--- config.mk ---
export PLATFORM = asap7
export DESIGN_NAME = i2c_xfer_engine
export DESIGN_NICKNAME = d
export VERILOG_FILES = /design/src/rtl/i2c_xfer_engine.sv
export SDC_FILE = /design/constraint.sdc
export NUM_CORES = 1
export LEC_CHECK = 0
export BUFFER_PORTS_ARGS = -buffer_cell BUFx4_ASAP7_75t_R
export CORE_UTILIZATION = 30
export CORNER = TC
export DETAILED_ROUTE_END_ITERATION = 10
export PLACE_DENSITY = 0.58
export SLEW_MARGIN = 20
export SYNTH_ARGS = -nofsm -noshare
export SYNTH_HDL_FRONTEND = slang
export SYNTH_SLANG_ARGS = --single-unit
export TNS_END_PERCENT = 5
--- constraint.sdc ---
# times in ps, capacitances in fF
create_clock -name Clk -period 965 [get_ports Clk]
set_clock_uncertainty 5 [all_clocks]
set_input_delay 48.25 -clock Clk [delete_from_list [all_inputs] [get_ports Clk]]
set_output_delay 48.25 -clock Clk [all_outputs]
set_load 1 [all_outputs]
--- src/rtl/i2c_xfer_engine.sv ---
// I2C transfer engine: sequences address/data/stop byte commands to a byte controller, with TX/RX FIFOs.
// Optional macro I2C_XFER_RESTART_EN adds RdLen for write-then-read via repeated start.
module i2c_xfer_engine #(
    parameter int DEPTH  = 8,
    parameter int LWIDTH = 8
) (
    input  logic              Clk,
    input  logic              Rst,
    input  logic              Go,
    input  logic [6:0]        SlvAddr,
    input  logic              Rnw,
    input  logic [LWIDTH-1:0] Len,
`ifdef I2C_XFER_RESTART_EN
    input  logic [LWIDTH-1:0] RdLen,
`endif
    input  logic              TxWr,
    input  logic [7:0]        TxData,
    output logic              TxFull,
    input  logic              RxRd,
    output logic [7:0]        RxData,
    output logic              RxEmpty,
    output logic              Busy,
    output logic              Done,
    output logic              Nack,
    output logic              Al,
    output logic              Start,
    output logic              Stop,
    output logic              Read,
    output logic              Write,
    output logic              Tx_ack,
    output logic [7:0]        Tx_data,
    input  logic              Rx_ack,
    input  logic [7:0]        Rx_data,
    input  logic              I2C_done,
    input  logic              I2C_al
);
    localparam int AW = $clog2(DEPTH);
    localparam int CW = AW + 1;

    typedef enum logic [2:0] {IDLE, ADDR, WDATA, RDATA, FIN} state_t;

    state_t            state_q, state_d;
    logic              busy_q, busy_d, done_q, done_d, nack_q, nack_d, al_q, al_d;
    logic              start_q, start_d, stop_q, stop_d, read_q, read_d, write_q, write_d;
    logic              tx_ack_q, tx_ack_d;
    logic [7:0]        tx_data_q, tx_data_d;
    logic [6:0]        addr_q, addr_d;
    logic              rnw_q, rnw_d, rs_q, rs_d, stop_only_q, stop_only_d;
    logic [LWIDTH-1:0] len_q, len_d, rem_q, rem_d;
`ifdef I2C_XFER_RESTART_EN
    logic [LWIDTH-1:0] rdlen_q, rdlen_d;
`endif
    logic [AW-1:0]     tx_wp_q, tx_wp_d, tx_rp_q, tx_rp_d, rx_wp_q, rx_wp_d, rx_rp_q, rx_rp_d;
    logic [CW-1:0]     tx_cnt_q, tx_cnt_d, rx_cnt_q, rx_cnt_d;
    logic [7:0]        tx_mem_q [DEPTH];
    logic [7:0]        rx_mem_q [DEPTH];

    logic tx_full, tx_empty, rx_full, rx_empty, tx_push, tx_pop, rx_push, rx_pop;
    logic outstanding, last, restart, al_set, abort, done_ev;

    assign tx_full     = (tx_cnt_q == CW'(DEPTH));
    assign tx_empty    = (tx_cnt_q == '0);
    assign rx_full     = (rx_cnt_q == CW'(DEPTH));
    assign rx_empty    = (rx_cnt_q == '0);
    assign outstanding = start_q | stop_q | read_q | write_q;
    assign last        = (rem_q == LWIDTH'(1));
    assign al_set      = I2C_al && (state_q != IDLE);
    assign abort       = al_set && (state_q != FIN);
    // Arbitration loss wins over a simultaneous completion.
    assign done_ev     = I2C_done && outstanding && !abort;
`ifdef I2C_XFER_RESTART_EN
    assign restart     = !rnw_q && (rdlen_q != '0);
`else
    assign restart     = 1'b0;
`endif

    always_ff @(posedge Clk) begin
        if (Rst) begin
            state_q <= IDLE;   busy_q <= 1'b0;  done_q <= 1'b0;  nack_q <= 1'b0;  al_q <= 1'b0;
            start_q <= 1'b0;   stop_q <= 1'b0;  read_q <= 1'b0;  write_q <= 1'b0;
            tx_ack_q <= 1'b0;  tx_data_q <= 8'h00;
            addr_q <= '0;      rnw_q <= 1'b0;   rs_q <= 1'b0;    stop_only_q <= 1'b0;
            len_q <= '0;       rem_q <= '0;
`ifdef I2C_XFER_RESTART_EN
            rdlen_q <= '0;
`endif
            tx_wp_q <= '0;     tx_rp_q <= '0;   tx_cnt_q <= '0;
            rx_wp_q <= '0;     rx_rp_q <= '0;   rx_cnt_q <= '0;
        end else begin
            state_q <= state_d; busy_q <= busy_d; done_q <= done_d; nack_q <= nack_d; al_q <= al_d;
            start_q <= start_d; stop_q <= stop_d; read_q <= read_d; write_q <= write_d;
            tx_ack_q <= tx_ack_d; tx_data_q <= tx_data_d;
            addr_q <= addr_d;   rnw_q <= rnw_d;   rs_q <= rs_d;     stop_only_q <= stop_only_d;
            len_q <= len_d;     rem_q <= rem_d;
`ifdef I2C_XFER_RESTART_EN
            rdlen_q <= rdlen_d;
`endif
            tx_wp_q <= tx_wp_d; tx_rp_q <= tx_rp_d; tx_cnt_q <= tx_cnt_d;
            rx_wp_q <= rx_wp_d; rx_rp_q <= rx_rp_d; rx_cnt_q <= rx_cnt_d;
        end
    end

    always_ff @(posedge Clk) begin
        if (tx_push) tx_mem_q[tx_wp_q] <= TxData;
        if (rx_push) rx_mem_q[rx_wp_q] <= Rx_data;
    end

    always_comb begin
        tx_push  = TxWr && !tx_full;
        rx_pop   = RxRd && !rx_empty;
        tx_wp_d  = tx_wp_q + AW'(tx_push);
        tx_rp_d  = tx_rp_q + AW'(tx_pop);
        tx_cnt_d = tx_cnt_q + CW'(tx_push) - CW'(tx_pop);
        rx_wp_d  = rx_wp_q + AW'(rx_push);
        rx_rp_d  = rx_rp_q + AW'(rx_pop);
        rx_cnt_d = rx_cnt_q + CW'(rx_push) - CW'(rx_pop);
    end

    always_comb begin
        state_d = state_q;
        unique case (state_q)
            IDLE:  if (Go && !busy_q) state_d = ADDR;
            ADDR:  if (done_ev) begin
                       if (len_q == '0)       state_d = FIN;
                       else if (Rx_ack)       state_d = WDATA;
                       else if (rs_q | rnw_q) state_d = RDATA;
                       else                   state_d = WDATA;
                   end
            WDATA: if (done_ev) begin
                       if (stop_only_q) state_d = FIN;
                       else if (last)   state_d = (restart && !Rx_ack) ? ADDR : FIN;
                   end
            RDATA: if (done_ev && last) state_d = FIN;
            FIN:   state_d = IDLE;
            default: state_d = IDLE;
        endcase
        if (abort) state_d = FIN;
    end

    always_comb begin
        busy_d = busy_q;  done_d = 1'b0;  nack_d = nack_q;  al_d = al_q;
        start_d = start_q; stop_d = stop_q; read_d = read_q; write_d = write_q;
        tx_ack_d = tx_ack_q; tx_data_d = tx_data_q;
        addr_d = addr_q;  rnw_d = rnw_q;  rs_d = rs_q;  stop_only_d = stop_only_q;
        len_d = len_q;    rem_d = rem_q;
`ifdef I2C_XFER_RESTART_EN
        rdlen_d = rdlen_q;
`endif
        tx_pop = 1'b0;    rx_push = 1'b0;
        unique case (state_q)
            IDLE: if (Go && !busy_q) begin
                addr_d = SlvAddr; rnw_d = Rnw; len_d = Len; rem_d = Len;
`ifdef I2C_XFER_RESTART_EN
                rdlen_d = RdLen;
`endif
                nack_d = 1'b0; al_d = 1'b0; busy_d = 1'b1; rs_d = 1'b0; stop_only_d = 1'b0;
            end
            ADDR: if (!outstanding) begin
                start_d = 1'b1; write_d = 1'b1; stop_d = (len_q == '0);
                tx_data_d = {addr_q, rs_q | rnw_q};
            end else if (done_ev) begin
                // An address NACK with data pending still needs a Stop to release the bus.
                if (Rx_ack) begin nack_d = 1'b1; stop_only_d = (len_q != '0); end
`ifdef I2C_XFER_RESTART_EN
                if (rs_q) rem_d = rdlen_q;
`endif
                rs_d = 1'b0;
            end
            WDATA: if (!outstanding) begin
                if (stop_only_q) stop_d = 1'b1;
                else if (!tx_empty) begin
                    write_d = 1'b1; tx_data_d = tx_mem_q[tx_rp_q]; stop_d = last && !restart;
                end
            end else if (done_ev && !stop_only_q) begin
                tx_pop = 1'b1; rem_d = rem_q - LWIDTH'(1);
                if (Rx_ack) begin nack_d = 1'b1; stop_only_d = !last; end
                else if (last && restart) rs_d = 1'b1;
            end
            RDATA: if (!outstanding) begin
                if (!rx_full) begin read_d = 1'b1; tx_ack_d = last; stop_d = last; end
            end else if (done_ev) begin
                rx_push = 1'b1; rem_d = rem_q - LWIDTH'(1);
            end
            FIN: begin done_d = 1'b1; busy_d = 1'b0; rs_d = 1'b0; stop_only_d = 1'b0; end
            default: ;
        endcase
        if (done_ev || abort) begin
            start_d = 1'b0; stop_d = 1'b0; read_d = 1'b0; write_d = 1'b0; tx_ack_d = 1'b0;
        end
        if (al_set) al_d = 1'b1;
    end

    assign TxFull  = tx_full;
    assign RxEmpty = rx_empty;
    assign RxData  = rx_mem_q[rx_rp_q];
    assign Busy    = busy_q;
    assign Done    = done_q;
    assign Nack    = nack_q;
    assign Al      = al_q;
    assign Start   = start_q;
    assign Stop    = stop_q;
    assign Read    = read_q;
    assign Write   = write_q;
    assign Tx_ack  = tx_ack_q;
    assign Tx_data = tx_data_q;
endmodule
==> qor.yml, run 1 <==
antenna_left: 0
p_leak_uw: 0.1366
gp_congestion: 0.5351
yosysSeqAreaShare: 0.4066
cts_tree: "done"
most-common-layout-cells: "DFFHQNx1 (192), NAND2x1 (184), OA21x2 (133), INVx1 (104), OA211x2 (77)"
path_clk_slew_ps: 15
die_y_microns: 23.48
wirelength_microns: 2662
hpwlAfterDp_microns: 1775
holdCritStartpoint: "Rst"
syn-num-nets: 1124
slew_headroom: 0.2670
peakVddDrop_uv: 2675
avgSynthCellArea_sq_um: 0.1279
cp_max_fo: 34
clock_latency_ps: 84
std_cell_rows: 79
setup_viol: 0
n_antenna_cell: 0
synthTopCellsByArea: "DFFHQNx1 (41%), NAND2x1 (12%), OA21x2 (9.8%)"
worstPathCellList: "INVx1, OA211x2, OR3x1, OA21x2, BUFx4"
cp_slowest_cell: "DFFHQNx1"
cp-start-kind: "flop"
grt_util_all_layers: 0.05971
cpPeakStageDelay_ps: 146
cp.required_ps: 912
startpoint: "rx_rp_q[1]"
grt_max_degree: 66
hold_viol_final: 0
regToRegStartpoint: "state_q[2]"
num_io_pins: 67
syn_inst: 1082
hold_class: "in -> reg"
cts_max_path_buffers: 2
via_per_inst: 7.065
fp.coreArea_sq_um: 457.3
grt_pass1_vias: 8219
synth_top_area_frac: 0.4066
tightest_slew_ps: 234.6
cts_root_buf: "BUFx8"
status: "finished, final reports clean"
syn_to_final_growth_pct: 10.66
period_needed_ps: 547.9
overflow: 0
synth_area_sq_um: 138.4
drc_errors: 0
final_common_cell: "DFFHQNx1"
finalMaxSlewViolations: 0
cts_resized: 0
fmax_mhz: 1825
numCtsBuffers: 17
grt_pass1_wl_microns: 4214
cts_sinks: 193
avgRoutedWirePerCell_microns: 2.059
cp_num_buf_inv: 2
crit_family: "flip-flops"
ys_warn_count: 1
drive_gt1_frac: 0.3533
arrival_ps: 495
synth_cell_types: 35
drt_iter0_markers: 193
start_util: 0.3027
fin_nets: 1164
min_period_over_period: 0.5678
synthArstFlopShare: 0
port_buffers: 66
cts_setup_buffers: 0
die_x_microns: 23.48
crit_type: "reg -> out"
synth_flop_cell: "DFFHQNx1"
dp_slack_ps: 500.6
vias: 9135
synth_seq_cells: 193
fin_ws_ps: 417.1
yosysTopAreaCell: "DFFHQNx1"
rsz0062_at_grt: "no"
ctsHtreeMaxLevel: 4
drv_cap: 0
firstDrtPassIters: 4
end_kind: "output pin"
dieArea_sq_um: 551.3
tns_ps: 0
postCtsHoldBufs: 31
powerDensity_mw_per_mm2: 6225
-- final timing paths --
path | endpoint | slack, ps | depth (start not counted)
setup / recovery | RxData[3] | 417 | 5
hold reg to reg | Read | 51 | 1
hold / removal | state_q[2] | 6 | 3
setup reg to reg | rx_cnt_q[2] | 535 | 9
-- state kept, by name, summed over array words and instances, names as in the netlist, 3 cells and up --
| name | cells |
|---|---|
| rx_mem_q | 64 |
| tx_mem_q | 64 |
| Tx_data | 8 |
| len_q | 8 |
| rem_q | 8 |
| addr_q | 7 |
| rx_cnt_q | 4 |
| tx_cnt_q | 4 |
| rx_rp_q | 3 |
| rx_wp_q | 3 |
| state_q | 3 |
| tx_rp_q | 3 |
| tx_wp_q | 3 |
-- final cells by class --
cell class / instances / area, sq um
multi-input combinational: 701 / 69.82
tap: 158 / 4.607
clock inverter: 9 / 1.618
fill: 2098 / 304.1
clock buffer: 23 / 6.648
inverter: 105 / 4.607
timing repair buffer: 104 / 9.564
sequential: 193 / 56.29
-- worst register-to-register path: cells and delay by family (launching register included) --
| kind | cells | stage delay [ps] |
|---|---|---|
| XOR/XNOR | 3 | 100 |
| adder cells (fa/ha/maj) | 1 | 23 |
| flip-flops | 1 | 102 |
| AND/OR/NAND/NOR | 4 | 150 |
| buffers and inverters | 1 | 34 |
-- routing by layer --
layer  track usage  routed length, microns
M2          0.1454                    1202
M3          0.1107                    1234
M4         0.02098                     153
M5         0.01626                      72
M6               0                       0
M7               0                       0
-- through the flow --
step           total power (uW)  area (sq um)  hold WS, ps    util  instances
3_3_place_gp              701.2         142.4        51.59  0.3115       1227
6_report                  953.4         153.2        6.188  0.3349       1293
5_1_grt                   986.2         153.2       0.4900  0.3349       1293
2_1_floorplan             658.7         138.4        49.31       -       1082
3_5_place_dp              702.5         142.4        52.19  0.3115       1227
4_1_cts                   959.1         152.9       0.2366  0.3345       1290
-- cell usage after synthesis (13+ instances only) --
library cell  instances
OR3x1                35
AND4x1               16
NAND2x1             184
AO21x1               55
AND2x2               24
NOR2x1               41
XNOR2x2              13
BUFx2                44
OA21x2              133
OA211x2              77
BUFx3                24
AND3x1               29
OAI21x1              28
DFFHQNx1            193
INVx1               104
-- power by group --
part,total (uW),internal [uW],switching [uW]
registers,372,323,49.2
logic,326,182,144
clock network,256,152,104
total,953,656,297
-- logic make-up (layout without fill, tap and decap cells) --
| group | Yosys count | in the layout | share of synthesized area |
|---|---|---|---|
| AO/OA/AOI/OAI | 320 | 320 | 0.2483 |
| XOR/XNOR | 14 | 14 | 0.01622 |
| adder cells (fa/ha/maj) | 2 | 2 | 0.002950 |
| buffers and inverters | 188 | 241 | 0.08891 |
| flip-flops | 193 | 193 | 0.4066 |
| AND/OR/NAND/NOR | 365 | 365 | 0.2370 |
Power figures use the tool's default switching activity.
==> run 2: changes to the inputs <==
- PLACE_DENSITY: 0.58 -> 0.6
- clock period: 965 -> 490 ps (I/O delays scaled with it)
==> qor.yml, run 2 (synthesis gave the netlist of run 1 again) <==
start_util: 0.3027  # unchanged
fin_ws_ps: 53.19  # -363.9 ps
cts_max_path_buffers: 2  # unchanged
std_cell_rows: 79  # unchanged
avgRoutedWirePerCell_microns: 1.987  # -3.5%
status: "finished, final reports clean"
tns_ps: 0  # unchanged
firstDrtPassIters: 4  # unchanged
setup_viol: 0  # unchanged
cp.required_ps: 461  # -451 ps
grt_util_all_layers: 0.05864  # -0.001072
powerDensity_mw_per_mm2: 12050  # +94%
power_frac_comb: 0.353  # +0.011
cts_sinks: 193  # unchanged
dp_slack_ps: 94.05  # -406.5 ps
ctsHtreeMaxLevel: 4  # unchanged
period_needed_ps: 436.8
end_kind: "output pin"
port_buffers: 66  # unchanged
fin_nets: 1206  # +3.6%
die_x_microns: 23.48  # unchanged
die_y_microns: 23.48  # unchanged
power.share.switching: 0.3090  # -0.002888
grt_pass1_vias: 8424  # +2.5%
hpwlAfterDp_microns: 1805  # +1.7%
arrival_ps: 407  # -87 ps
p_leak_uw: 0.1399  # +2.4%
final_common_cell: "DFFHQNx1"
cts_tree: "done"
fp.coreArea_sq_um: 457.3  # unchanged
wirelength_microns: 2653  # -0.34%
cp-start-kind: "flop"
tightest_slew_ps: 178.2  # -56.36 ps
vias: 9257  # +1.3%
power.share.sequential: 0.383  # -0.007
peakVddDrop_uv: 4440  # +66%
min_period_over_period: 0.8914
overflow: 0  # unchanged
finalMaxSlewViolations: 0  # unchanged
antenna_left: 0  # unchanged
rsz0062_at_grt: "no"
p_clk_frac: 0.264  # -0.004
clock_latency_ps: 81  # -3 ps
fmax_mhz: 2289
cts_resized: 0  # unchanged
hold_class: "in -> reg"
slew_headroom: 0.4431  # +0.1761
dieArea_sq_um: 551.3  # unchanged
cp_max_fo: 34  # unchanged
path_clk_slew_ps: 14  # about the same
via_per_inst: 6.934  # -1.9%
reg.largest.list: "rx_mem_q (64), tx_mem_q (64)"
hold_viol_final: 0  # unchanged
grt_pass1_wl_microns: 4260  # +1.1%
syn_to_final_growth_pct: 12.69
drc_errors: 0  # unchanged
p_int_uw: 1299  # +98%
drt_iter0_markers: 185  # -4.1%
crit_type: "reg -> out"
net-switching-power_uw: 580.8  # +95%
num_io_pins: 67  # unchanged
drv_cap: 0  # unchanged
cts_root_buf: "BUFx8"
gp_congestion: 0.5385  # +0.64%
numCtsBuffers: 17  # unchanged
drive_gt1_frac: 0.3764  # +0.02308
grt_max_degree: 49  # -26%
most-common-layout-cells: "DFFHQNx1 (192), NAND2x1 (184), OA21x2 (133), INVx1 (104), OA211x2 (77)"
n_antenna_cell: 0  # unchanged
==> run 2: cell count changes in the layout (fill, tap and decap cells not counted), sizes merged <==
cell	previous run	this run
CKINVDC	3	2
INV	111	109
BUF	127	172
==> run 2: metrics by stage <==
stage	util	instances	area [sq um]	power, uW	hold WS [ps]
floorplan	-	1082	138.4	1297	27.70
CTS	0.3411	1335	156.0	1890	0.1601
finish	0.3411	1335	156.0	1880	2.287
global placement	0.3123	1231	142.8	1383	50.48
detailed placement	0.3123	1231	142.8	1386	51.80
global route	0.3411	1335	156.0	1943	4.206
==> run 2: timing repair <==
action                    in CTS  in global routing
hold endpoints to repair     160                  0
hold buffers                  72                  0
setup buffers                  0                  0
==> run 2: layer usage <==
| layer | up-vias | global-route usage | routed length (microns) |
|---|---|---|---|
| M4 | 48 | 0.01743 | 167 |
| M7 | - | 0 | 0 |
| M6 | 0 | 0 | 0 |
| M2 | 5038 | 0.1474 | 1204 |
| M3 | 363 | 0.1077 | 1212 |
| M1 | 3808 | - | - |
| M5 | 0 | 0.01532 | 68 |
==> run 2: layout make-up <==
type	count	area [sq um]
multi-input cells	701	69.82
clock inverters	6	1.050
fillers	2092	301.3
repair buffers	146	12.74
well taps	158	4.607
flip-flops and latches	193	56.29
clock buffers	26	6.853
inverters	105	4.607
==> run 2: power groups by stage <==
stage	combinational [uW]	clock, uW	sequential, uW
detailed placement	652	0	734
CTS	665	503	721
floorplan	578	0	719
global placement	649	0	734
global route	699	517	727
finish	663	496	720
==> run 2: final timing paths <==
| kind | slack [ps] | from | endpoint | cells after the start |
|---|---|---|---|---|
| max | 53 | rx_rp_q[1] | RxData[3] | 6 |
| min | 2 | I2C_done | Read | 5 |
| min reg2reg | 52 | Read | Read | 1 |
| max reg2reg | 94 | Read | rx_cnt_q[2] | 9 |
==> run 2: worst max-delay path, stage by stage, from the launching register on <==
cell	delay, ps
DFFHQNx1	49
BUFx3	48
INVx1	79
OA211x2	69
OR3x1	30
OA21x2	19
BUFx4	26
==> run 3: changes to the inputs <==
- ABC_AREA: default -> 1
==> qor.yml, run 3 <==
synth_cell_types: 37  # +5.7%
yosysTopAreaCell: "DFFHQNx1"
fmax_mhz: 2491  # +8.8%
via_per_inst: 6.850  # -1.2%
p_leak_uw: 0.1470  # +5.1%
port_buffers: 66  # unchanged
reg.largest.list: "rx_mem_q (64), tx_mem_q (64)"
m2Wirelength_microns: 1307  # +8.6%
num_io_pins: 67  # unchanged
hold_class: "in -> reg"
wirelength_microns: 2884  # +8.7%
antenna_left: 0  # unchanged
multi_input_comb_area_sq_um: 74.62  # +6.9%
clock_latency_ps: 82  # +2 ps
min_period_over_period: 0.8192  # -0.07228
route.m3.wl_microns: 1329  # +9.7%
synth_area_sq_um: 140.6  # +1.6%
wl_m4_microns: 207  # +24%
syn_inst: 1113  # +2.9%
yosysSeqAreaShare: 0.4003  # -0.006325
numCtsBuffers: 17  # unchanged
cts_sinks: 193  # unchanged
gp_congestion: 0.5388  # about the same
yosys-top-cells-count: "AO21x1 (200), DFFHQNx1 (193), NOR2x1 (134)"
grt_pass1_wl_microns: 4581  # +7.5%
top_layer: "M5"
synth_top_area_frac: 0.4003  # -0.006325
fp.coreArea_sq_um: 460.7  # +0.76%
avgSynthCellArea_sq_um: 0.1263  # -1.2%
setup_viol: 0  # unchanged
final_core_utilization: 0.3490  # +0.007853
hpwlAfterDp_microns: 1912  # +5.9%
drt_iter0_markers: 146  # -21%
drive_gt1_frac: 0.2953  # -0.08111
overflow: 0  # unchanged
grt_max_degree: 34  # -31%
synthArstFlopShare: 0  # unchanged
yosysMostFrequentCell: "AO21x1"
cts_root_buf: "BUFx8"
fillers: 2102  # +0.48%
cts_tree: "done"
synthTopCellsByArea: "DFFHQNx1 (40%), AO21x1 (12%), NOR2x1 (8.3%)"
grt_util_all_layers: 0.06382  # +0.005181
ctsHtreeMaxLevel: 4  # unchanged
holdWs_ps: 5.029  # +2.742 ps
r2r_slack_ps: 109  # +16 ps
avgRoutedWirePerCell_microns: 2.084  # +4.9%
syn_to_final_growth_pct: 14.35
regArea_sq_um: 56.28  # about the same
status: "finished, final reports clean"
die_y_microns: 23.65  # +0.72%
firstDrtPassIters: 3  # -1
cp-start-kind: "flop"
fin_nets: 1255  # +4.1%
slew_headroom: 0.4636  # +0.02043
crit_type: "reg -> out"
powerDensity_mw_per_mm2: 13020  # +8.0%
grt_pass1_vias: 8912  # +5.8%
hold_viol_final: 0  # unchanged
drv_cap: 0  # unchanged
std_cell_rows: 79  # unchanged
finalMaxSlewViolations: 0  # unchanged
vias: 9480  # +2.4%
n_antenna_cell: 0  # unchanged
syn-num-nets: 1155  # +2.8%
most-common-layout-cells: "AO21x1 (200), DFFHQNx1 (193), NOR2x1 (134), NAND2x1 (104), OA21x2 (92)"
peakVddDrop_uv: 4302  # -3.1%
tightest_slew_ps: 171.7  # -6.539 ps
cts_max_path_buffers: 2  # unchanged
period_needed_ps: 401.4  # -35.41 ps
ys_warn_count: 1  # unchanged
dieArea_sq_um: 559.2  # +1.4%
synth_flop_cell: "DFFHQNx1"
tns_ps: 0  # unchanged
arrival_ps: 372  # -35 ps
cp.required_ps: 461  # about the same
cp_max_fo: 18  # -47%
synth_seq_cells: 193  # unchanged
start_util: 0.3052  # +0.002477
path_clk_slew_ps: 15  # about the same
rsz0062_at_grt: "no"
cts_resized: 0  # unchanged
die_x_microns: 23.65  # +0.72%
end_kind: "output pin"
drc_errors: 0  # unchanged
final_common_cell: "AO21x1"
-- run 3: changes by cell type in the layout (fill, tap and decap cells not counted), moves of 22 or more --
cell / change
INVx1: -22
OA211x2: -66
OA21x2: -41
NAND2x1: -80
NOR2x1: +93
AOI21x1: +48
AO21x1: +145
OR3x1: -25
-- run 3: cell families after synthesis --
group	synth area share
xor+xnor	0.007985
simple gates	0.2307
flops	0.4003
compound gates	0.2891
fa+ha+maj	0.002904
buf+inv	0.06896
-- run 3: timing repair --
action	in CTS	in global routing
setup endpoints to repair	0	0
setup buffers	0	0
hold endpoints to repair	144	0
hold buffers	72	0
-- run 3: final timing paths --
check             start           to  cells after the start
max          rx_rp_q[1]    RxData[2]                      7
min reg2reg    len_q[4]     len_q[4]                      1
max reg2reg  state_q[0]  tx_cnt_q[2]                     12
min              Len[6]     len_q[6]                      5
-- run 3: worst max-delay path, cell delays in order (launching register included) --
cell      delay (ps)
DFFHQNx1          50
BUFx3             35
INVx1             69
AO21x1            39
AO21x1            22
AO21x1            24
NAND2x1           17
BUFx4             26
-- run 3: area by class of cell --
type / instances / area share
well taps: 158 / 0.02866
clock buffers: 22 / 0.04008
clock inverters: 10 / 0.01261
multi-input cells: 765 / 0.4641
inverters: 89 / 0.02503
flip-flops and latches: 193 / 0.3500
repair buffers: 147 / 0.07944
-- run 3: stage by stage --
| step | total power (uW) | cells | instance area (sq um) | setup WS [ps] |
|---|---|---|---|---|
| final | 2093 | 1384 | 160.8 | 88.61 |
| after global routing | 2167 | 1384 | 160.8 | 72.15 |
| after CTS | 2106 | 1384 | 160.8 | 85.71 |
| after detailed placement | 1590 | 1280 | 147.1 | 113.6 |
| after global placement | 1586 | 1280 | 147.1 | 118.9 |
| after floorplan | 1474 | 1113 | 140.6 | 134.0 |
-- run 3: metal layers --
metal	vias to the layer above	track usage
M5	0	0.01211
M2	5204	0.1577
M7	-	0
M6	0	0
M4	36	0.02247
M1	3908	-
M3	332	0.1201
-- run 3: power breakdown --
part	leakage (uW)	total (uW)	switching [uW]	internal [uW]
clock	0.0117	510	216	295
combinational	0.0927	810	418	392
sequential	0.0425	772	89.9	682
total	0.147	2090	724	1370
